This design was run with modified .lib files in place of the original ASAP7 PDK's. Gate delays, capacitances and power were changed (see the excerpt below), so these are not the results of the original ASAP7. The PDK's .lef, .gds and wire RC files are unchanged.

### config.mk
export PLATFORM = asap7
export DESIGN_NAME = uart_tx_serializer_flat
export DESIGN_NICKNAME = d
export VERILOG_FILES = /design/src/rtl/uart_pkg.sv /design/src/rtl/uart_tx_serializer_if.sv /design/src/rtl/uart_baud_tick.sv /design/src/rtl/uart_tx_serializer.sv /design/src/flat_wrapper.sv
export SDC_FILE = /design/constraint.sdc
export NUM_CORES = 1
export LEC_CHECK = 0
export BC_NLDM_LIB_FILES = /design/modified/asap7sc7p5t_AO_RVT_FF_nldm_211120.lib /design/modified/asap7sc7p5t_INVBUF_RVT_FF_nldm_220122.lib /design/modified/asap7sc7p5t_OA_RVT_FF_nldm_211120.lib /design/modified/asap7sc7p5t_SIMPLE_RVT_FF_nldm_211120.lib /design/modified/asap7sc7p5t_SEQ_RVT_FF_nldm_220123.lib
export BUFFER_PORTS_ARGS = -buffer_cell BUFx2_ASAP7_75t_R
export CAP_MARGIN = 20
export CORE_ASPECT_RATIO = 1.4
export CORE_UTILIZATION = 55
export CORNER = BC
export CTS_CLUSTER_DIAMETER = 10
export CTS_CLUSTER_SIZE = 20
export DETAILED_ROUTE_END_ITERATION = 12
export GPL_TIMING_DRIVEN = 0
export PLACE_DENSITY = 0.85
export SETUP_SLACK_MARGIN = 2.0
export SYNTH_ARGS = -nofsm -noshare
export SYNTH_HDL_FRONTEND = slang
export SYNTH_SLANG_ARGS = --single-unit
### constraint.sdc
# times in ps, capacitances in fF
create_clock -name clk -period 340 [get_ports clk]
set_clock_uncertainty 10 [all_clocks]
set_input_delay 34 -clock clk [delete_from_list [all_inputs] [get_ports clk]]
set_output_delay 34 -clock clk [all_outputs]
set_load 1 [all_outputs]
### src/rtl/uart_pkg.sv
// ============================================================================
//  Module : uart_pkg
//  Brief  : Shared UART definitions: FSM encoding, line levels, bit timing.
//  Rev    : 1.0  initial release
// ============================================================================
`default_nettype none

package uart_pkg;

    localparam logic [2:0] ST_IDLE   = 3'd0;
    localparam logic [2:0] ST_START  = 3'd1;
    localparam logic [2:0] ST_DATA   = 3'd2;
    localparam logic [2:0] ST_PARITY = 3'd3;
    localparam logic [2:0] ST_STOP   = 3'd4;

    localparam logic LINE_IDLE = 1'b1;
    localparam logic START_BIT = 1'b0;
    localparam logic STOP_BIT  = 1'b1;

    localparam int DATA_BITS = 8;

    // Integer divide: any fractional remainder becomes baud-rate error.
    function automatic int clks_per_bit(input int clk_freq, input int baud_rate);
        return clk_freq / baud_rate;
    endfunction

endpackage

`default_nettype wire

### src/rtl/uart_tx_serializer_if.sv
// ============================================================================
//  Module : uart_tx_serializer_if
//  Brief  : Byte handshake plus serial line between UART registers and TX pin.
//  Rev    : 1.0  initial release
// ============================================================================
`default_nettype none

interface uart_tx_serializer_if;

    logic [7:0] tx_data;
    logic       tx_start;
    logic       tx_ready;
    logic       tx_busy;
    logic       tx_done;
    logic       tx;

    modport master (
        output tx_data,
        output tx_start,
        input  tx_ready,
        input  tx_busy,
        input  tx_done,
        input  tx
    );

    modport slave (
        input  tx_data,
        input  tx_start,
        output tx_ready,
        output tx_busy,
        output tx_done,
        output tx
    );

endinterface

`default_nettype wire

### src/rtl/uart_baud_tick.sv
// ============================================================================
//  Module : uart_baud_tick
//  Brief  : Bit-period counter; bit_tick_o marks the last clock of each bit.
//  Rev    : 1.0  initial release
// ============================================================================
`default_nettype none

module uart_baud_tick #(
    parameter int CLKS_PER_BIT = 5208
) (
    input  wire logic clk,
    input  wire logic rst,
    input  wire logic clr_i,
    input  wire logic en_i,
    output logic      bit_tick_o
);

    localparam int         CNT_W    = (CLKS_PER_BIT > 1) ? $clog2(CLKS_PER_BIT) : 1;
    localparam logic [CNT_W-1:0] CNT_LAST = CNT_W'(CLKS_PER_BIT - 1);

    logic [CNT_W-1:0] cnt_q;
    logic [CNT_W-1:0] cnt_d;
    logic             w_last;

    assign w_last = (cnt_q == CNT_LAST);

    always_comb begin
        cnt_d = cnt_q;
        if (clr_i) begin
            cnt_d = '0;
        end else if (en_i) begin
            cnt_d = w_last ? '0 : cnt_q + CNT_W'(1);
        end
    end

    always_ff @(posedge clk) begin
        if (rst) begin
            cnt_q <= '0;
        end else begin
            cnt_q <= cnt_d;
        end
    end

    assign bit_tick_o = en_i & w_last;

endmodule

`default_nettype wire

### src/rtl/uart_tx_serializer.sv
// ============================================================================
//  Module : uart_tx_serializer
//  Brief  : UART transmitter, LSB first, registered tx line. 8N1 by default,
//           8E1 when UART_TX_PARITY_EN is defined.
//  Rev    : 1.0  initial release
// ============================================================================
`default_nettype none

module uart_tx_serializer
    import uart_pkg::*;
#(
    parameter int CLK_FREQ  = 50_000_000,
    parameter int BAUD_RATE = 9600
) (
    input  wire logic            clk,
    input  wire logic            rst,
    uart_tx_serializer_if.slave  bus
);

    localparam int CLKS_PER_BIT = clks_per_bit(CLK_FREQ, BAUD_RATE);
    localparam logic [2:0] LAST_DATA_BIT = 3'(DATA_BITS - 1);

    logic [2:0]           state_q;
    logic [2:0]           state_d;
    logic [2:0]           bit_cnt_q;
    logic [2:0]           bit_cnt_d;
    logic [DATA_BITS-1:0] shreg_q;
    logic [DATA_BITS-1:0] shreg_d;
    logic                 tx_q;
    logic                 tx_d;
`ifdef UART_TX_PARITY_EN
    logic                 parity_q;
    logic                 parity_d;
`endif

    logic w_accept;
    logic w_bit_tick;
    logic w_ready;
    logic w_busy;
    logic w_done;

    assign w_accept = (state_q == ST_IDLE) && bus.tx_start;

    uart_baud_tick #(
        .CLKS_PER_BIT (CLKS_PER_BIT)
    ) u_baud_tick (
        .clk        (clk),
        .rst        (rst),
        .clr_i      (w_accept),
        .en_i       (state_q != ST_IDLE),
        .bit_tick_o (w_bit_tick)
    );

    always_ff @(posedge clk) begin
        if (rst) begin
            state_q   <= ST_IDLE;
            bit_cnt_q <= '0;
            shreg_q   <= '0;
            tx_q      <= LINE_IDLE;
`ifdef UART_TX_PARITY_EN
            parity_q  <= 1'b0;
`endif
        end else begin
            state_q   <= state_d;
            bit_cnt_q <= bit_cnt_d;
            shreg_q   <= shreg_d;
            tx_q      <= tx_d;
`ifdef UART_TX_PARITY_EN
            parity_q  <= parity_d;
`endif
        end
    end

    always_comb begin
        state_d   = state_q;
        bit_cnt_d = bit_cnt_q;
        shreg_d   = shreg_q;
`ifdef UART_TX_PARITY_EN
        parity_d  = parity_q;
`endif
        case (state_q)
            ST_IDLE: begin
                if (w_accept) begin
                    state_d   = ST_START;
                    bit_cnt_d = '0;
                    shreg_d   = bus.tx_data;
`ifdef UART_TX_PARITY_EN
                    parity_d  = ^bus.tx_data;
`endif
                end
            end
            ST_START: begin
                if (w_bit_tick) begin
                    state_d = ST_DATA;
                end
            end
            ST_DATA: begin
                if (w_bit_tick) begin
                    shreg_d   = {1'b0, shreg_q[DATA_BITS-1:1]};
                    bit_cnt_d = bit_cnt_q + 3'd1;
                    if (bit_cnt_q == LAST_DATA_BIT) begin
`ifdef UART_TX_PARITY_EN
                        state_d = ST_PARITY;
`else
                        state_d = ST_STOP;
`endif
                    end
                end
            end
`ifdef UART_TX_PARITY_EN
            ST_PARITY: begin
                if (w_bit_tick) begin
                    state_d = ST_STOP;
                end
            end
`endif
            ST_STOP: begin
                if (w_bit_tick) begin
                    state_d = ST_IDLE;
                end
            end
            default: begin
                state_d = ST_IDLE;
            end
        endcase
    end

    // The line level is chosen from the next state so tx is a clean register.
    always_comb begin
        tx_d    = LINE_IDLE;
        w_ready = (state_q == ST_IDLE);
        w_busy  = (state_q != ST_IDLE);
        w_done  = (state_q == ST_STOP) && w_bit_tick;
        case (state_d)
            ST_IDLE:   tx_d = LINE_IDLE;
            ST_START:  tx_d = START_BIT;
            ST_DATA:   tx_d = shreg_d[0];
`ifdef UART_TX_PARITY_EN
            ST_PARITY: tx_d = parity_d;
`endif
            ST_STOP:   tx_d = STOP_BIT;
            default:   tx_d = LINE_IDLE;
        endcase
    end

    assign bus.tx       = tx_q;
    assign bus.tx_ready = w_ready;
    assign bus.tx_busy  = w_busy;
    assign bus.tx_done  = w_done;

endmodule

`default_nettype wire
### src/flat_wrapper.sv
// flat-port wrapper written by rule: the top's interface ports become plain ports
module uart_tx_serializer_flat import uart_pkg::*;
#(
    parameter int CLK_FREQ  = 50_000_000,
    parameter int BAUD_RATE = 9600
)
  (clk, rst, bus_tx_data, bus_tx_start, bus_tx_ready, bus_tx_busy, bus_tx_done, bus_tx);
  uart_tx_serializer_if bus_i ();
  input  wire logic clk;
  input  wire logic rst;
  input wire logic [$bits(bus_i.tx_data)-1:0] bus_tx_data;
  input wire logic [$bits(bus_i.tx_start)-1:0] bus_tx_start;
  output wire logic [$bits(bus_i.tx_ready)-1:0] bus_tx_ready;
  output wire logic [$bits(bus_i.tx_busy)-1:0] bus_tx_busy;
  output wire logic [$bits(bus_i.tx_done)-1:0] bus_tx_done;
  output wire logic [$bits(bus_i.tx)-1:0] bus_tx;
  assign bus_i.tx_data = bus_tx_data;
  assign bus_i.tx_start = bus_tx_start;
  assign bus_tx_ready = bus_i.tx_ready;
  assign bus_tx_busy = bus_i.tx_busy;
  assign bus_tx_done = bus_i.tx_done;
  assign bus_tx = bus_i.tx;
  uart_tx_serializer #(.CLK_FREQ(CLK_FREQ), .BAUD_RATE(BAUD_RATE)) u_core (.clk(clk), .rst(rst), .bus(bus_i));
endmodule
### asap7_excerpts/config.mk
# From asap7/config.mk (excerpt)
# A value set with ?= is a default, which the design's own settings replace.
export DONT_USE_CELLS          = *x1p*_ASAP7* *xp*_ASAP7*
export DONT_USE_CELLS          += SDF* ICG*
export IO_PLACER_H             ?= M4
export IO_PLACER_V             ?= M5
export PLACE_DENSITY ?= 0.60
export MIN_ROUTING_LAYER       ?= M2
export MIN_CLK_ROUTING_LAYER   ?= M4
export MAX_ROUTING_LAYER       ?= M7
### asap7_excerpts/tech.lef
# From asap7/lef/asap7_tech_1x_201209.lef (excerpt)
LAYER M1
  TYPE ROUTING ;
  DIRECTION VERTICAL ;
  PITCH 0.036 ;
  WIDTH 0.018 ;
END M1
LAYER M2
  TYPE ROUTING ;
  DIRECTION HORIZONTAL ;
  WIDTH 0.018 ;
  PITCH 0.045 0.036 ;
END M2
LAYER M3
  TYPE ROUTING ;
  DIRECTION VERTICAL ;
  PITCH 0.036 ;
  WIDTH 0.018 ;
END M3
LAYER M4
  TYPE ROUTING ;
  DIRECTION HORIZONTAL ;
  PITCH 0.048 ;
  WIDTH 0.024 ;
END M4
LAYER M5
  TYPE ROUTING ;
  DIRECTION VERTICAL ;
  PITCH 0.048 ;
  WIDTH 0.024 ;
END M5
LAYER M6
  TYPE ROUTING ;
  DIRECTION HORIZONTAL ;
  PITCH 0.064 ;
  WIDTH 0.032 ;
END M6
LAYER M7
  TYPE ROUTING ;
  DIRECTION VERTICAL ;
  PITCH 0.064 ;
  WIDTH 0.032 ;
  TYPE ROUTING ;
  DIRECTION VERTICAL ;
END M7
# From asap7/lef/asap7sc7p5t_28_R_1x_220121a.lef (excerpt)
SITE asap7sc7p5t
  CLASS CORE ;
  SIZE 0.054 BY 0.270 ;
END asap7sc7p5t
### asap7_excerpts/setRC.tcl
# From asap7/setRC.tcl (excerpt)
# Resistance in kohm and capacitance in fF, per um of wire. Final timing uses extracted values instead.
set_layer_rc -layer M2 -resistance 4.62311E-02 -capacitance 1.84542E-01
set_layer_rc -layer M3 -resistance 3.63251E-02 -capacitance 1.53955E-01
set_layer_rc -layer M4 -resistance 2.03083E-02 -capacitance 1.89434E-01
set_layer_rc -layer M5 -resistance 1.93005E-02 -capacitance 1.71593E-01
set_layer_rc -layer M6 -resistance 1.18619E-02 -capacitance 1.76146E-01
set_layer_rc -layer M7 -resistance 1.25311E-02 -capacitance 1.47030E-01
set_wire_rc -signal -resistance 3.23151E-02 -capacitance 1.73323E-01
set_wire_rc -clock -resistance 5.13971E-02 -capacitance 1.44549E-01
### asap7_excerpts/modified/cells.lib
/* Modified .lib (not the original ASAP7 values) */
/* An excerpt, not the whole library; the values are the modified ones that the flow read. Cells:
   for some kinds of gate, the type with the most total area after synthesis (run 1). Some cells of
   the worst setup path after layout (run 1) are included. Some of that path's arcs have their delay
   table, with only the index points near the path's slews and loads. Further tables are examples,
   with their first few index points only. Units and nominal conditions, the same in each file, are
   given once. Other cells, attributes and tables are omitted. */
/* /design/modified/asap7sc7p5t_AO_RVT_FF_nldm_211120.lib (modified) */
library (asap7sc7p5t_AO_RVT_FF_nldm_211120) {
  delay_model : table_lookup;
  capacitive_load_unit (1,ff);
  leakage_power_unit : "1pW";
  time_unit : "1ps";
  voltage_unit : "1V";
  nom_voltage : 0.77;
  lu_table_template (delay_template_7x7_x1) {
    variable_1 : input_net_transition;
    variable_2 : total_output_net_capacitance;
  }
  cell (AO32x1_ASAP7_75t_R) {
    area : 0.11664;
    leakage_power () {
      value : 86.7228;
    }
    pin (Y) {
      direction : output;
      function : "(A1 * A2 * A3) + (B1 * B2)";
      timing () {
        related_pin : "A1";
        timing_sense : positive_unate;
        timing_type : combinational;
        cell_rise (delay_template_7x7_x1) {
          index_1 ("5, 10, 20");
          index_2 ("0.72, 1.44, 2.88");
          values ( \
            "16.4565, 19.0828, 23.5566", \
            "17.7853, 20.4058, 24.8874", \
            "20.4568, 23.0728, 27.5614" \
          );
        }
      }
    }
    pin (A1) {
      direction : input;
      capacitance : 0.49478;
    }
    pin (A2) {
      direction : input;
      capacitance : 0.418066;
    }
    pin (A3) {
      direction : input;
      capacitance : 0.460529;
    }
    pin (B1) {
      direction : input;
      capacitance : 0.432459;
    }
    pin (B2) {
      direction : input;
      capacitance : 0.394349;
    }
  }
}
/* /design/modified/asap7sc7p5t_INVBUF_RVT_FF_nldm_220122.lib (modified) */
library (asap7sc7p5t_INVBUF_RVT_FF_nldm_211120) {
  lu_table_template (delay_template_7x7_x1) {
    variable_1 : input_net_transition;
    variable_2 : total_output_net_capacitance;
  }
  cell (BUFx2_ASAP7_75t_R) {
    area : 0.0729;
    leakage_power () {
      value : 147.864;
    }
    pin (Y) {
      direction : output;
      function : "A";
      timing () {
        related_pin : "A";
        timing_sense : positive_unate;
        timing_type : combinational;
        cell_rise (delay_template_7x7_x1) {
          index_1 ("5, 10");
          index_2 ("1.44, 2.88, 5.76, 11.52");
          values ( \
            "12.7047, 14.9943, 19.0544, 26.7368", \
            "14.2312, 16.5151, 20.5776, 28.2587" \
          );
        }
      }
    }
    pin (A) {
      direction : input;
      capacitance : 0.484715;
    }
  }
  cell (INVx1_ASAP7_75t_R) {
    area : 0.04374;
    leakage_power () {
      value : 50.2289;
    }
    pin (Y) {
      direction : output;
      function : "!A";
      timing () {
        related_pin : "A";
        timing_sense : negative_unate;
        timing_type : combinational;
        cell_rise (delay_template_7x7_x1) {
          index_1 ("5, 10");
          index_2 ("0.72, 1.44");
          values ( \
            "5.81731, 8.02926", \
            "7.47277, 9.91282" \
          );
        }
      }
    }
    pin (A) {
      direction : input;
      capacitance : 0.656367;
    }
  }
}
/* /design/modified/asap7sc7p5t_OA_RVT_FF_nldm_211120.lib (modified) */
library (asap7sc7p5t_OA_RVT_FF_nldm_211120) {
  lu_table_template (delay_template_7x7_x1) {
    variable_1 : input_net_transition;
    variable_2 : total_output_net_capacitance;
  }
  power_lut_template (power_template_7x7_x1) {
    variable_1 : input_transition_time;
    variable_2 : total_output_net_capacitance;
  }
  cell (OA21x2_ASAP7_75t_R) {
    area : 0.10206;
    leakage_power () {
      value : 232.05;
    }
    pin (Y) {
      direction : output;
      function : "(A1 * B) + (A2 * B)";
      timing () {
        related_pin : "A1";
        timing_sense : positive_unate;
        timing_type : combinational;
        cell_rise (delay_template_7x7_x1) {
          index_1 ("5, 10, 20");
          index_2 ("1.44, 2.88");
          values ( \
            "11.8351, 13.75", \
            "12.941, 14.8563", \
            "15.0612, 16.9568" \
          );
        }
      }
      internal_power () {
        related_pin : "B";
        when : "(!A1 * A2)";
        rise_power (power_template_7x7_x1) {
          index_1 ("5, 10");
          index_2 ("1.44, 2.88, 5.76");
          values ( \
            "0.194568, 0.203572, 0.213606", \
            "0.189281, 0.197688, 0.208255" \
          );
        }
      }
    }
    pin (A1) {
      direction : input;
      capacitance : 0.587439;
    }
    pin (A2) {
      direction : input;
      capacitance : 0.616065;
    }
    pin (B) {
      direction : input;
      capacitance : 0.604505;
    }
  }
}
/* /design/modified/asap7sc7p5t_SIMPLE_RVT_FF_nldm_211120.lib (modified) */
library (asap7sc7p5t_SIMPLE_RVT_FF_nldm_250407) {
  lu_table_template (delay_template_7x7) {
    variable_1 : input_net_transition;
    variable_2 : total_output_net_capacitance;
  }
  power_lut_template (power_template_7x7) {
    variable_1 : input_transition_time;
    variable_2 : total_output_net_capacitance;
  }
  cell (AND3x1_ASAP7_75t_R) {
    area : 0.08748;
    cell_leakage_power : 105.106;
    leakage_power () {
      value : 105.106;
    }
    pin (Y) {
      direction : output;
      function : "(A * B * C)";
    }
    pin (A) {
      direction : input;
      capacitance : 0.731721;
    }
    pin (B) {
      direction : input;
      capacitance : 0.685941;
    }
    pin (C) {
      direction : input;
      capacitance : 0.722867;
    }
  }
  cell (AND4x1_ASAP7_75t_R) {
    area : 0.10206;
    pin (Y) {
      direction : output;
      function : "(A * B * C * D)";
      timing () {
        related_pin : "D";
        timing_sense : positive_unate;
        timing_type : combinational;
        cell_rise (delay_template_7x7) {
          index_1 ("10, 20, 40");
          index_2 ("0.72, 1.44");
          values ( \
            "20.8093, 23.5207", \
            "21.787, 24.498", \
            "23.137, 25.915" \
          );
        }
      }
    }
    pin (A) {
      direction : input;
      capacitance : 0.736501;
    }
    pin (B) {
      direction : input;
      capacitance : 0.687522;
    }
    pin (C) {
      direction : input;
      capacitance : 0.685564;
    }
    pin (D) {
      direction : input;
      capacitance : 0.705663;
    }
  }
  cell (NAND2x1_ASAP7_75t_R) {
    area : 0.08748;
    cell_leakage_power : 115.376;
    leakage_power () {
      value : 115.376;
    }
    pin (Y) {
      direction : output;
      function : "(!A) + (!B)";
      timing () {
        related_pin : "A";
        timing_sense : negative_unate;
        timing_type : combinational;
        cell_rise (delay_template_7x7) {
          index_1 ("5, 10");
          index_2 ("0.72, 1.44");
          values ( \
            "5.50601, 6.92761", \
            "6.66973, 8.09982" \
          );
        }
      }
    }
    pin (A) {
      direction : input;
      capacitance : 0.927923;
    }
    pin (B) {
      direction : input;
      capacitance : 0.929273;
    }
  }
  cell (NOR2x1_ASAP7_75t_R) {
    area : 0.08748;
    cell_leakage_power : 69.2681;
    leakage_power () {
      value : 69.2681;
    }
    pin (Y) {
      direction : output;
      function : "(!A * !B)";
      internal_power () {
        related_pin : "B";
        rise_power (power_template_7x7) {
          index_1 ("5, 10");
          index_2 ("0.72, 1.44, 2.88");
          values ( \
            "0.460394, 0.471034, 0.479591", \
            "0.448564, 0.457388, 0.469016" \
          );
        }
      }
    }
    pin (A) {
      direction : input;
      capacitance : 1.18749;
    }
    pin (B) {
      direction : input;
      capacitance : 1.20357;
    }
  }
  cell (NOR3x1_ASAP7_75t_R) {
    area : 0.16038;
    pin (Y) {
      direction : output;
      function : "(!A * !B * !C)";
      timing () {
        related_pin : "B";
        timing_sense : negative_unate;
        timing_type : combinational;
        cell_rise (delay_template_7x7) {
          index_1 ("10, 20, 40, 80");
          index_2 ("0.72, 1.44");
          values ( \
            "10.1957, 12.3213", \
            "11.912, 14.4483", \
            "14.2085, 17.3373", \
            "16.7454, 20.8801" \
          );
        }
      }
    }
    pin (A) {
      direction : input;
      capacitance : 1.5644;
    }
    pin (B) {
      direction : input;
      capacitance : 1.52217;
    }
    pin (C) {
      direction : input;
      capacitance : 1.47935;
    }
  }
  cell (OR3x1_ASAP7_75t_R) {
    area : 0.08748;
    cell_leakage_power : 82.9996;
    leakage_power () {
      value : 82.9996;
    }
    pin (Y) {
      direction : output;
      function : "(A) + (B) + (C)";
    }
    pin (A) {
      direction : input;
      capacitance : 0.666769;
    }
    pin (B) {
      direction : input;
      capacitance : 0.625451;
    }
    pin (C) {
      direction : input;
      capacitance : 0.659193;
    }
  }
  cell (OR4x1_ASAP7_75t_R) {
    area : 0.10206;
    pin (Y) {
      direction : output;
      function : "(A) + (B) + (C) + (D)";
      timing () {
        related_pin : "B";
        timing_sense : positive_unate;
        timing_type : combinational;
        cell_fall (delay_template_7x7) {
          index_1 ("20, 40");
          index_2 ("2.88, 5.76, 11.52");
          values ( \
            "41.6212, 51.2141, 68.3064", \
            "46.5008, 56.2235, 73.3472" \
          );
        }
      }
    }
    pin (A) {
      direction : input;
      capacitance : 0.670069;
    }
    pin (B) {
      direction : input;
      capacitance : 0.625918;
    }
    pin (C) {
      direction : input;
      capacitance : 0.624581;
    }
    pin (D) {
      direction : input;
      capacitance : 0.643052;
    }
  }
  cell (XOR2x2_ASAP7_75t_R) {
    area : 0.16038;
    cell_leakage_power : 320.172;
    leakage_power () {
      value : 320.172;
    }
    pin (Y) {
      direction : output;
      function : "(A * !B) + (!A * B)";
      timing () {
        related_pin : "A";
        timing_sense : non_unate;
        timing_type : combinational;
        cell_rise (delay_template_7x7) {
          index_1 ("5, 10, 20");
          index_2 ("1.44, 2.88");
          values ( \
            "26.2874, 29.2294", \
            "27.9572, 30.9039", \
            "30.8613, 33.8104" \
          );
        }
      }
    }
    pin (A) {
      direction : input;
      capacitance : 1.11533;
    }
    pin (B) {
      direction : input;
      capacitance : 1.21155;
    }
  }
}
/* /design/modified/asap7sc7p5t_SEQ_RVT_FF_nldm_220123.lib (modified) */
library (asap7sc7p5t_SEQ_RVT_FF_nldm_220123) {
  lu_table_template (delay_template_7x7) {
    variable_1 : input_net_transition;
    variable_2 : total_output_net_capacitance;
  }
  power_lut_template (passive_power_template_7x1) {
    variable_1 : input_transition_time;
  }
  cell (DFFHQNx1_ASAP7_75t_R) {
    area : 0.2916;
    leakage_power () {
      value : 171.796;
    }
    pin (QN) {
      direction : output;
      function : "IQN";
      timing () {
        related_pin : "CLK";
        timing_sense : non_unate;
        timing_type : rising_edge;
        cell_fall (delay_template_7x7) {
          index_1 ("40, 80");
          index_2 ("2.88, 5.76");
          values ( \
            "44.7523, 52.7279", \
            "49.4059, 57.3886" \
          );
        }
      }
    }
    pin (CLK) {
      direction : input;
      capacitance : 0.636852;
      internal_power () {
        when : "(!D * !QN)";
        fall_power (passive_power_template_7x1) {
          index_1 ("5, 10");
          values ( \
            "0.416065, 0.412706" \
          );
        }
      }
    }
    pin (D) {
      direction : input;
      capacitance : 0.758047;
    }
    ff (IQN,IQNN) {
      clocked_on : "CLK";
      next_state : "!D";
    }
  }
}
Results with the modified .lib:
The excerpt's cells in the synthesized netlist (run 1)
{"cell": "DFFHQNx1", "n": 28, "total_area_um2": 8.165}
{"cell": "NOR2x1", "n": 14, "total_area_um2": 1.225}
{"cell": "OA21x2", "n": 10, "total_area_um2": 1.021}
{"cell": "AND3x1", "n": 11, "total_area_um2": 0.962}
{"cell": "AO32x1", "n": 8, "total_area_um2": 0.933}
{"cell": "NAND2x1", "n": 10, "total_area_um2": 0.875}
{"cell": "OR3x1", "n": 9, "total_area_um2": 0.787}
{"cell": "INVx1", "n": 16, "total_area_um2": 0.700}
{"cell": "BUFx2", "n": 9, "total_area_um2": 0.656}
{"cell": "XOR2x2", "n": 4, "total_area_um2": 0.642}
{"cell": "OR4x1", "n": 6, "total_area_um2": 0.612}
{"cell": "AND4x1", "n": 2, "total_area_um2": 0.204}
{"cell": "NOR3x1", "n": 1, "total_area_um2": 0.160}
{"cell": "types not in the excerpt (13)", "n": 30, "total_area_um2": 3.266}
{"cell": "total", "n": 158, "total_area_um2": 20.208}

Cell delays on the worst setup path of the routed design (run 1)
Loads are pin plus wire capacitance. Wire resistance can move a delay away from a plain table lookup.
{"block": "layout_path_start", "path_type": "flip-flop to output port", "launch_clock_arrival_ps": 40.0}
{"cell": "DFFHQNx1", "pins": "CLK to QN", "edge_in_out": "rise to fall", "input_wire_delay_ps": 0.0, "input_transition_ps": 40.1, "load_cap_fF": 4.35, "arc_delay_ps": 48.7}
{"cell": "OR4x1", "pins": "B to Y", "edge_in_out": "fall to fall", "input_wire_delay_ps": 0.4, "input_transition_ps": 30.0, "load_cap_fF": 3.96, "arc_delay_ps": 47.3}
{"cell": "NOR3x1", "pins": "B to Y", "edge_in_out": "fall to rise", "input_wire_delay_ps": 0.7, "input_transition_ps": 33.3, "load_cap_fF": 1.33, "arc_delay_ps": 15.9}
{"cell": "AND2x2", "pins": "B to Y", "edge_in_out": "rise to rise", "input_wire_delay_ps": 0.0, "input_transition_ps": 19.2, "load_cap_fF": 1.11, "arc_delay_ps": 16.8}
{"cell": "BUFx2", "pins": "A to Y", "edge_in_out": "rise to rise", "input_wire_delay_ps": 0.1, "input_transition_ps": 7.1, "load_cap_fF": 7.69, "arc_delay_ps": 21.9}
{"cell": "AND4x1", "pins": "D to Y", "edge_in_out": "rise to rise", "input_wire_delay_ps": 0.4, "input_transition_ps": 26.6, "load_cap_fF": 0.63, "arc_delay_ps": 21.9}
{"cell": "BUFx2", "pins": "A to Y", "edge_in_out": "rise to rise", "input_wire_delay_ps": 0.0, "input_transition_ps": 9.3, "load_cap_fF": 1.21, "arc_delay_ps": 13.6}
{"block": "layout_path_end", "arrival_ps": 227.9, "required_time_ps": 296.0, "setup_slack_ps": 68.1}

Results with the modified .lib:
==> summary.txt, run 1 <==
period utilization - 80.0%
CTS Buf Count - 3
IR Drop Worst-Case VDD - 0.00389 V
Net Count, Synth - 169
Core Box Area - 35.6 sq um
DIE AREA - 65.3 sq um
unique cell type count in the Yosys netlist - 26
post-synthesis sequential area ratio - 40.4%
vias in the first global route - 1325
Period minus WS final - 272 ps
Initial DRC Count - 22
Core Util, Final - 64.7%
kind of critical path - flip-flop to output port
register area - 8.16 sq um
Place WS - 81.9 ps
Pre-Repair DR Iteration Count - 2
Least-Margin Pin Slew - 65.5 ps
WP data arrival - 228 ps
Ys Warns - 1
Die X - 7.12 um
flops & latches, synth - 28
Final ANT Viol Nets - 0
largest net degree at the start of global routing - 17
status - finished clean
# DRC - 0
Final Hold Slack - 2.27 ps
CTS H-tree lvls - 1
Compound-Gate Fraction of Synth Area - 17.7%
Post-CTS Setup Inserts - 0
placer's final routability congestion estimate - 0.483
simple-gate area share of the yosys netlist - 31.2%
Synth Cell Area - 20.2 sq um
unrepaired setup endpoints after global routing - false
Hold Path Class - input pin to flip-flop
Critical Path RT - 296 ps
Peak Freq - 3.68 GHz
max_cap viols - 0
Post-Synthesis Cells - 158
Skew-Pair Late Insertion Delay - 40 ps
crit path capture type - output port
XOR/XNOR share of the synthesized area - 3.17%
final worst setup slack - 68.1 ps
grt total ovfl - 0
slew margin rel. - 79.5%
multi-input combinational cell area - 10.5 sq um
# clock sinks - 28
DP HPWL - 257 um
first-pass GRT wire length - 546 um
Max Root-Sink Buffers - 2
# port buffers - 13
vias - 1414
largest family of logic cells by synthesized area - simple AND/OR/NAND/NOR gates
final-layout fill cell count - 192
fin. max-slew vios - 0
gr usage total - 6.24%
antenna cell count - 0
die height - 9.17 um
Root Driver - BUFx2
Worst-path clk slew - 40 ps
share of cells above drive strength 1 - 31.3%
PwrDens - 7020 nW/um^2
IO Pins - 15
Initial Util - 56.7%
Post-CTS Resized - 0
row count - 26
fin nets - 188
post-synthesis adder-cell area fraction - 0%
Total Wirelength - 323 um
Leak - 18.8 nW
critical path peak fanout - 10
per-cell routed wire length - 1.42 um
CTS tree - done
final hold violation count - 0
Area growth syn-to-layout - 14.1%
Worst setup SP type - flip-flop
Via density - 6.20
setup tns final - 0 ps
setup violators final - 0
Avg Synthesized Cell Area - 0.128 sq um
==> cells in the mapped netlist <==
cell      instances  area share, %
OA211x2           1           0.58
XOR2x2            4            3.2
AND2x2            7            3.0
BUFx6f            1           0.72
AO32x1            8            4.6
AOI21x1           3            1.7
AND3x1           11            4.8
AND4x1            2            1.0
NOR3x1            1           0.79
BUFx2             9            3.2
OR2x2             3            1.3
DFFHQNx1         28             40
AO21x1            3            1.3
NAND2x1          10            4.3
OAI21x1           5            2.9
OR4x2             1           0.58
OR3x1             9            3.9
AOI211x1          1           0.87
AND5x1            1           0.58
OR5x1             2            1.2
AOI22x1           1           0.72
OR4x1             6            3.0
AND2x4            1           0.72
NOR2x1           14            6.1
OA21x2           10            5.1
INVx1            16            3.5
==> worst max-delay path, cell delays in order, from the launching register on <==
cell and delay (ps):
DFFHQNx1 49, OR4x1 47, NOR3x1 16, AND2x2 17, BUFx2 22, AND4x1 22, BUFx2 14
==> state kept, by name (all words and copies together) (netlist names) <==
signal,count
u_core.bit_cnt_q,3
u_core.u_baud_tick.cnt_q,13
u_core.state_q,3
u_core.shreg_q,8
u_core.bus.tx,1
==> path summary, 6_finish.rpt <==
path / startpoint / end / slack [ps] / cells past startpoint
setup / recovery: u_core.u_baud_tick.cnt_q[1] / bus_tx_done / 68 / 6
hold / removal: bus_tx_data[7] / u_core.shreg_q[7] / 2 / 4
setup reg to reg: u_core.u_baud_tick.cnt_q[1] / u_core.u_baud_tick.cnt_q[12] / 79 / 5
hold reg to reg: u_core.u_baud_tick.cnt_q[6] / u_core.u_baud_tick.cnt_q[6] / 33 / 2
==> where the power goes <==
part | total [W] | leakage [nW] | internal, W | switching, W
clock network | 0.0000585 | 0.322 | 0.0000141 | 0.0000444
registers | 0.0000755 | 5.21 | 0.0000730 | 0.00000247
logic | 0.0000277 | 13.3 | 0.0000127 | 0.0000150
==> cell usage in the layout (no fill, tap or decap), types with 4 or more instances in the layout <==
master    count
DFFHQNx1     28
OAI21x1       5
AND2x2        7
BUFx2        26
OA21x2       10
AO32x1        8
OR4x1         6
INVx1        16
NOR2x1       14
OR3x1         9
NAND2x1      10
XOR2x2        4
AND3x1       11
==> kinds of logic (layout without fill, tap and decap cells) <==
kind of cell    count (synthesis)  after routing
buf+inv                        26             44
xor+xnor                        4              4
compound gates                 32             32
flops                          28             28
simple gates                   68             68
==> per-stage QoR <==
stage	total power, W	cells	area (sq um)
after floorplan	0.0000995	158	20.2
after global placement	0.000105	223	22.7
after detailed placement	0.000106	223	22.7
after CTS	0.000162	228	23.1
after global routing	0.000167	228	23.1
final	0.000162	228	23.1
==> metal layers <==
metal  GRT usage, %  wire [um]  part of all wire, %  up-vias
M1                -          -                    -      582
M4             1.23         21                  6.5       10
M7                0          0                    0        -
M3             14.0        178                   55       73
M6                0          0                    0        0
M2             12.4        112                   35      749
M5             2.07         10                  3.1        0
==> timing repair <==
action                                 4_1_cts  5_1_grt
endpoints found under the hold margin        2        0
setup endpoints to repair                    0        0
hold buffers                                 1        0
==> layout make-up <==
type,instances,area share [%]
Sequential cell,28,35.4
Inverter,16,3.04
Multi-Input combinational cell,104,45.7
Buffer,10,3.48
Clock buffer,3,0.949
Tap cell,52,6.58
Timing Repair Buffer,14,4.43
Clock inverter,1,0.380
Power figures use the tool's default switching activity.
==> run 2: changes to the inputs <==
==> constraint.sdc (replaced) <==
# times in ps, capacitances in fF
create_clock -name clk -period 251 [get_ports clk]
set_clock_uncertainty 10 [all_clocks]
set_input_delay 25.1 -clock clk [delete_from_list [all_inputs] [get_ports clk]]
set_output_delay 25.1 -clock clk [all_outputs]
set_load 1 [all_outputs]
Results with the modified .lib:
==> run 2 against run 1 <==
  * First-iteration DRC count is 82% higher
  * Critical path depth is 1 higher
  * Non-clock buffer count is 14 higher
  * Highest routed layer unchanged
  * Largest cell class unchanged
  * Setup slack got worse by 64 ps
  * Critical endpoint is now u_core.bit_cnt_q[2]
==> summary.txt, run 2 (synthesis results as in run 1) <==
status - finished clean
fin nets - 202 (+7.4%)
Top Family by Delay on Critical Path - simple AND/OR/NAND/NOR gates
max_cap viols - 0 (unchanged)
slowest stage delay, CP - 42 ps (-7 ps)
Root Driver - BUFx2
# clock sinks - 28 (unchanged)
Initial Util - 56.7% (unchanged)
crit-path cells - BUFx6f > OR4x1 > BUFx3 > OR3x1 > OR3x1 > OR4x1 > AOI21x1
GR Layer Usage M2 - 12.6% (+0.20 points)
Die X - 7.12 um (unchanged)
IO Pins - 15 (unchanged)
Int Power - 0.000138 W (+38%)
row count - 26 (unchanged)
busiest grt layer - M3
Buf+Inv Stages, Crit Path - 2 (unchanged)
Worst Setup SP - u_core.u_baud_tick.cnt_q[0]
vias in the first global route - 1434 (+8.2%)
kind of critical path - flip-flop to flip-flop
per-cell routed wire length - 1.40 um (-1.1%)
placer's final routability congestion estimate - 0.486 (+0.66%)
CTS H-tree lvls - 1 (unchanged)
DIE AREA - 65.3 sq um (unchanged)
largest net degree at the start of global routing - 17 (unchanged)
final hold violation count - 0 (unchanged)
IR Drop Worst-Case VDD - 0.00531 V (+37%)
CTS Buf Count - 3 (unchanged)
unrepaired setup endpoints after global routing - true
Pre-Repair DR Iteration Count - 2 (unchanged)
Initial DRC Count - 40 (+82%)
worst reg-to-reg path cell count - 7 (+2)
r2r endpoint - u_core.bit_cnt_q[2]
antenna cell count - 0 (unchanged)
Switching Fraction - 38.2% (about the same)
GRT M3 Usage - 15.4% (+1.4 points)
setup violators final - 0 (unchanged)
Least-Margin Pin Slew - 61.7 ps (-3.74 ps)
grt total ovfl - 0 (unchanged)
Core Box Area - 35.6 sq um (unchanged)
final-layout fill cell count - 191 (-0.52%)
Logic pwr share - 18.2% (+1.1 points)
most common cell after layout, fill and taps aside - BUFx2
period utilization - 98.6%
Leak - 20.9 nW (+11%)
Seq pwr share - 45.8% (-0.9 points)
Psw - 0.0000854 W (+38%)
Core Util, Final - 68.0% (+3.3 points)
Period minus WS final - 247 ps
Critical Path RT - 273 ps (-23 ps)
Max Root-Sink Buffers - 2 (unchanged)
share of cells above drive strength 1 - 36.3% (+5.1 points)
Final Hold Slack - 5.19 ps (+2.92 ps)
fin. max-slew vios - 0 (unchanged)
# port buffers - 13 (unchanged)
max reg flops - 13 (unchanged)
die height - 9.17 um (unchanged)
Final ANT Viol Nets - 0 (unchanged)
Peak Freq - 4.04 GHz
Clk pwr share - 36.0% (-0.2 points)
Most flops, register - u_core.u_baud_tick.cnt_q
worst r2r src - u_core.u_baud_tick.cnt_q[0]
vias - 1469 (+3.9%)
Non-Filler Instances - 242 (+6.1%)
critical path peak fanout - 6 (-4)
Total Wirelength - 339 um (+5.0%)
most frequent cells in the layout - BUFx2 (34), DFFHQNx1 (28), INVx1 (16), NOR2x1 (14), AND3x1 (11)
# DRC - 0 (unchanged)
Skew-Pair Late Insertion Delay - 40 ps (about the same)
hold_sp - bus_tx_data[7]
multi-input combinational cell area - 10.6 sq um (+0.55%)
Worst-path clk slew - 41 ps (about the same)
CTS tree - done
Area growth syn-to-layout - 19.8%
WP data arrival - 270 ps (+42 ps)
register area - 8.16 sq um (unchanged)
gr usage total - 6.68% (+0.44 points)
Via density - 6.07 (-2.1%)
Placed Cells - 223 (unchanged)
first-pass GRT wire length - 587 um (+7.5%)
Hold Path Class - input pin to flip-flop
Worst setup SP type - flip-flop
slew margin rel. - 80.7% (+1.2 points)
DP HPWL - 261 um (+1.4%)
crit path capture type - flip-flop
Design Power - 0.000223 W (+38%)
Min-Delay Path Depth - 5 (+1)
biggest regs - u_core.u_baud_tick.cnt_q: 13 flops, u_core.shreg_q: 8 flops
PwrDens - 9220 nW/um^2 (+31%)
flop-to-flop setup slack - 4 ps (-75 ps)
slowest library cell on the worst path - OR4x1
M4 GRT Util - 1.68% (+0.45 points)
Hold EP - u_core.shreg_q[7]
[run 2: changes by cell type in the layout (fill, tap and decap cells not counted), sizes merged]
cell	delta
BUF	+14
[run 2: metrics by stage]
stage / setup TNS [ps] / area (sq um) / worst slack, ps
global route: 0 / 24.2 / 0.268
floorplan: 0 / 20.2 / 6.26
CTS: 0 / 23.7 / 2.10
finish: 0 / 24.2 / 3.61
global placement: -1.33 / 22.7 / -1.33
detailed placement: -1.58 / 22.7 / -1.58
[run 2: cell type report]
type	instances	share of cell area, %
Inverter	16	2.89
Buffer	9	3.01
Timing Repair Buffer	29	9.09
Clock buffer	3	0.903
Sequential cell	28	33.7
Tap cell	52	6.26
Clock inverter	1	0.361
Multi-Input combinational cell	104	43.8
[run 2: layer usage]
metal,vias up,wire (um)
M7,-,0
M6,0,0
M5,0,10
M4,12,16
M3,38,191
M2,809,120
M1,610,-
[run 2: repair_timing]
item                                   4_1_cts  5_1_grt
endpoints found under the hold margin       11        1
setup endpoints to repair                    2        1
resized for setup                            0        1
hold buffers                                 9        1
setup buffers                                2        4
pin swaps                                    2        4
[run 2: worst max-delay path by stage]
stage | to | slack, ps | depth (start not counted)
floorplan | u_core.u_baud_tick.cnt_q[12] | 6 | 6
global placement | u_core.u_baud_tick.cnt_q[12] | -1 | 6
detailed placement | u_core.u_baud_tick.cnt_q[12] | -2 | 6
CTS | bus_tx_done | 2 | 6
global route | u_core.bit_cnt_q[2] | 0.3 | 7
finish | u_core.bit_cnt_q[2] | 4 | 7
[run 2: power groups by stage]
stage	sequential, W	clock (W)	combinational (W)
floorplan	0.000105	0	0.0000293
global placement	0.000106	0	0.0000366
detailed placement	0.000106	0	0.0000371
CTS	0.000102	0.0000819	0.0000405
global route	0.000103	0.0000853	0.0000427
finish	0.000102	0.0000804	0.0000406
[run 2: worst reg2reg max path, stage delays in order (launching register included)]
cell and delay, ps:
DFFHQNx1 39, BUFx6f 16, OR4x1 43, BUFx3 19, OR3x1 32, OR3x1 35, OR4x1 36, AOI21x1 10
==> run 3: changes to the inputs <==
--- a/config.mk
+++ b/config.mk
@@ -8,14 +8,16 @@
 export BC_NLDM_LIB_FILES = /design/modified/asap7sc7p5t_AO_RVT_FF_nldm_211120.lib /design/modified/asap7sc7p5t_INVBUF_RVT_FF_nldm_220122.lib /design/modified/asap7sc7p5t_OA_RVT_FF_nldm_211120.lib /design/modified/asap7sc7p5t_SIMPLE_RVT_FF_nldm_211120.lib /design/modified/asap7sc7p5t_SEQ_RVT_FF_nldm_220123.lib
 export BUFFER_PORTS_ARGS = -buffer_cell BUFx2_ASAP7_75t_R
 export CAP_MARGIN = 20
+export CELL_PAD_IN_SITES_DETAIL_PLACEMENT = 1
+export CELL_PAD_IN_SITES_GLOBAL_PLACEMENT = 1
 export CORE_ASPECT_RATIO = 1.4
-export CORE_UTILIZATION = 55
+export CORE_UTILIZATION = 46
 export CORNER = BC
 export CTS_CLUSTER_DIAMETER = 10
 export CTS_CLUSTER_SIZE = 20
 export DETAILED_ROUTE_END_ITERATION = 12
 export GPL_TIMING_DRIVEN = 0
-export PLACE_DENSITY = 0.85
+export PLACE_DENSITY = 0.88
 export SETUP_SLACK_MARGIN = 2.0
 export SYNTH_ARGS = -nofsm -noshare
 export SYNTH_HDL_FRONTEND = slang
Results with the modified .lib:
==> run 3 against run 2 <==
  * Total power rose by 2.2%
  * Wire length rose by 24%
  * First-iteration DRC count increased by 25%
  * Worst hold slack got worse by 2.5 ps
  * Combinational power grew 3%
  * Sequential share of layout area barely moved
  * Flip-flop and latch count unchanged
  * Global-route usage grew 0.60 points
  * Register-to-register slack better by 4 ps
  * Non-clock buffer count fell by 1
  * Setup slack gained 3.6 ps
  * Largest cell class unchanged
==> summary.txt, run 3 (synthesis results as in run 1) <==
Clk pwr share - 36.8% (+0.8 points)
max_cap viols - 0 (unchanged)
slowest library cell on the worst path - OR5x1
worst r2r src - u_core.state_q[1]
max reg flops - 13 (unchanged)
# clock sinks - 28 (unchanged)
gr usage total - 7.29% (+0.60 points)
Initial Util - 48.1% (-8.7 points)
WP data arrival - 268 ps (-2 ps)
Pre-Repair DR Iteration Count - 3 (+1)
Buf+Inv Stages, Crit Path - 2 (unchanged)
Via density - 5.95 (-2.0%)
Logic pwr share - 18.4% (+0.2 points)
kind of critical path - flip-flop to flip-flop
slew margin rel. - 80.3% (-0.37 points)
fin. max-slew vios - 0 (unchanged)
biggest regs - u_core.u_baud_tick.cnt_q: 13 flops, u_core.shreg_q: 8 flops
routed length on M3 - 235 um (+23%)
most common cell after layout, fill and taps aside - BUFx2
per-cell routed wire length - 1.72 um (+23%)
Skew-Pair Late Insertion Delay - 43 ps (+3 ps)
Switching Fraction - 39.4% (+1.2 points)
CTS tree - done
CP dominant cell by count - BUFx2
CTS H-tree lvls - 1 (unchanged)
slowest stage delay, CP - 51 ps (+9 ps)
Total Wirelength - 421 um (+24%)
share of cells above drive strength 1 - 36.0% (-0.34 points)
antenna cell count - 0 (unchanged)
Max Root-Sink Buffers - 2 (unchanged)
fin nets - 201 (-0.50%)
Worst setup SP type - flip-flop
most frequent cells in the layout - BUFx2 (35), DFFHQNx1 (28), INVx1 (16), NOR2x1 (14), AND3x1 (11)
Leak - 20.5 nW (-2.2%)
status - finished clean
Design Power - 0.000228 W (+2.2%)
vias - 1457 (-0.82%)
vias in the first global route - 1561 (+8.9%)
Die X - 7.60 um (+6.7%)
Worst-path clk slew - 45 ps (+4 ps)
DIE AREA - 74.8 sq um (+15%)
Hold Path Class - input pin to flip-flop
critical path peak fanout - 10 (+4)
placer's final routability congestion estimate - 0.475 (-2.3%)
Routed M2 length - 150 um (+25%)
Critical Path RT - 275 ps (about the same)
largest net degree at the start of global routing - 17 (unchanged)
IO Pins - 15 (unchanged)
Psw - 0.0000899 W (+5.3%)
IR Drop Worst-Case VDD - 0.00595 V (+12%)
Final Hold Slack - 2.66 ps (-2.53 ps)
Int Power - 0.000138 W (+0.27%)
period utilization - 97.1% (-1.4 points)
Final ANT Viol Nets - 0 (unchanged)
WL M4 - 16 um (unchanged)
Least-Margin Pin Slew - 62.9 ps (+1.20 ps)
Most flops, register - u_core.u_baud_tick.cnt_q
Peak Freq - 4.10 GHz (+1.5%)
crit-path cells - BUFx2 > AND3x1 > BUFx2 > OR5x1 > OR2x2 > XOR2x2 > AND2x2
grt total ovfl - 0 (unchanged)
Core Box Area - 42.0 sq um (+18%)
Worst Setup SP - u_core.state_q[1]
unrepaired setup endpoints after global routing - false
row count - 28 (+7.7%)
final hold violation count - 0 (unchanged)
# port buffers - 13 (unchanged)
DP HPWL - 305 um (+17%)
die height - 9.84 um (+7.3%)
Area growth syn-to-layout - 19.9% (about the same)
final-layout fill cell count - 314 (+64%)
CTS Buf Count - 3 (unchanged)
Period minus WS final - 244 ps (-3.64 ps)
crit path capture type - flip-flop
PwrDens - 9420 nW/um^2 (+2.1%)
setup violators final - 0 (unchanged)
Seq pwr share - 44.9% (-0.9 points)
Initial DRC Count - 50 (+25%)
Top Family by Delay on Critical Path - simple AND/OR/NAND/NOR gates
hold_sp - bus_tx_data[7]
Root Driver - BUFx2
# DRC - 0 (unchanged)
first-pass GRT wire length - 705 um (+20%)
-- run 3: changes by cell type in the layout (fill, tap and decap cells not counted), sizes merged --
cell and delta:
BUF -1
-- run 3: power groups by stage --
stage	logic (W)	registers, W	clock network [W]
final	0.0000419	0.000102	0.0000839
after global routing	0.0000441	0.000103	0.0000874
after CTS	0.0000418	0.000102	0.0000823
after detailed placement	0.0000379	0.000106	0
after global placement	0.0000366	0.000106	0
after floorplan	0.0000293	0.000105	0
-- run 3: worst register-to-register path, stage by stage, from the launching register on --
cell,delay [ps]
DFFHQNx1,37
BUFx2,22
AND3x1,17
BUFx2,24
OR5x1,52
OR2x2,31
XOR2x2,30
AND2x2,14
-- run 3: path summary, 6_finish.rpt --
| check | cells past startpoint | slack (ps) | endpoint |
|---|---|---|---|
| hold / removal | 5 | 3 | u_core.shreg_q[7] |
| setup reg to reg | 7 | 7 | u_core.u_baud_tick.cnt_q[5] |
| setup / recovery | 7 | 7 | u_core.u_baud_tick.cnt_q[5] |
| hold reg to reg | 2 | 33 | u_core.u_baud_tick.cnt_q[6] |
-- run 3: timing repair --
action	CTS	global route
setup buffers	2	2
resized for setup	0	1
endpoints found under the hold margin	11	1
pin swaps	2	3
endpoints found under the setup margin	2	1
hold buffers	10	1
-- run 3: through the flow --
step	util (%)	area [sq um]	instances	TNS, ps	setup WS, ps
2_1_floorplan	-	20.2	158	0	6.26
3_3_place_gp	54.2	22.8	227	-1.02	-1.02
3_5_place_dp	54.2	22.8	227	-1.90	-1.90
4_1_cts	56.9	23.9	242	0	2.17
5_1_grt	57.6	24.2	245	0	3.58
6_report	57.6	24.2	245	0	7.25
-- run 3: area by class of cell --
cell class	instances	area (sq um)	share of cell area, %
Multi-Input combinational cell	104	10.6	43.7
Sequential cell	28	8.16	33.7
Timing Repair Buffer	28	2.10	8.66
Tap cell	56	1.63	6.74
Buffer	9	0.729	3.01
Inverter	16	0.700	2.89
Clock buffer	3	0.219	0.903
Clock inverter	1	0.0875	0.361
-- run 3: layer usage --
metal,vias to the layer above,global-route usage [%],part of all wire [%]
M7,-,0,0
M6,0,0,0
M5,0,3.39,4.5
M4,16,1.37,3.8
M3,52,16.0,56
M2,781,14.3,36
M1,608,-,-
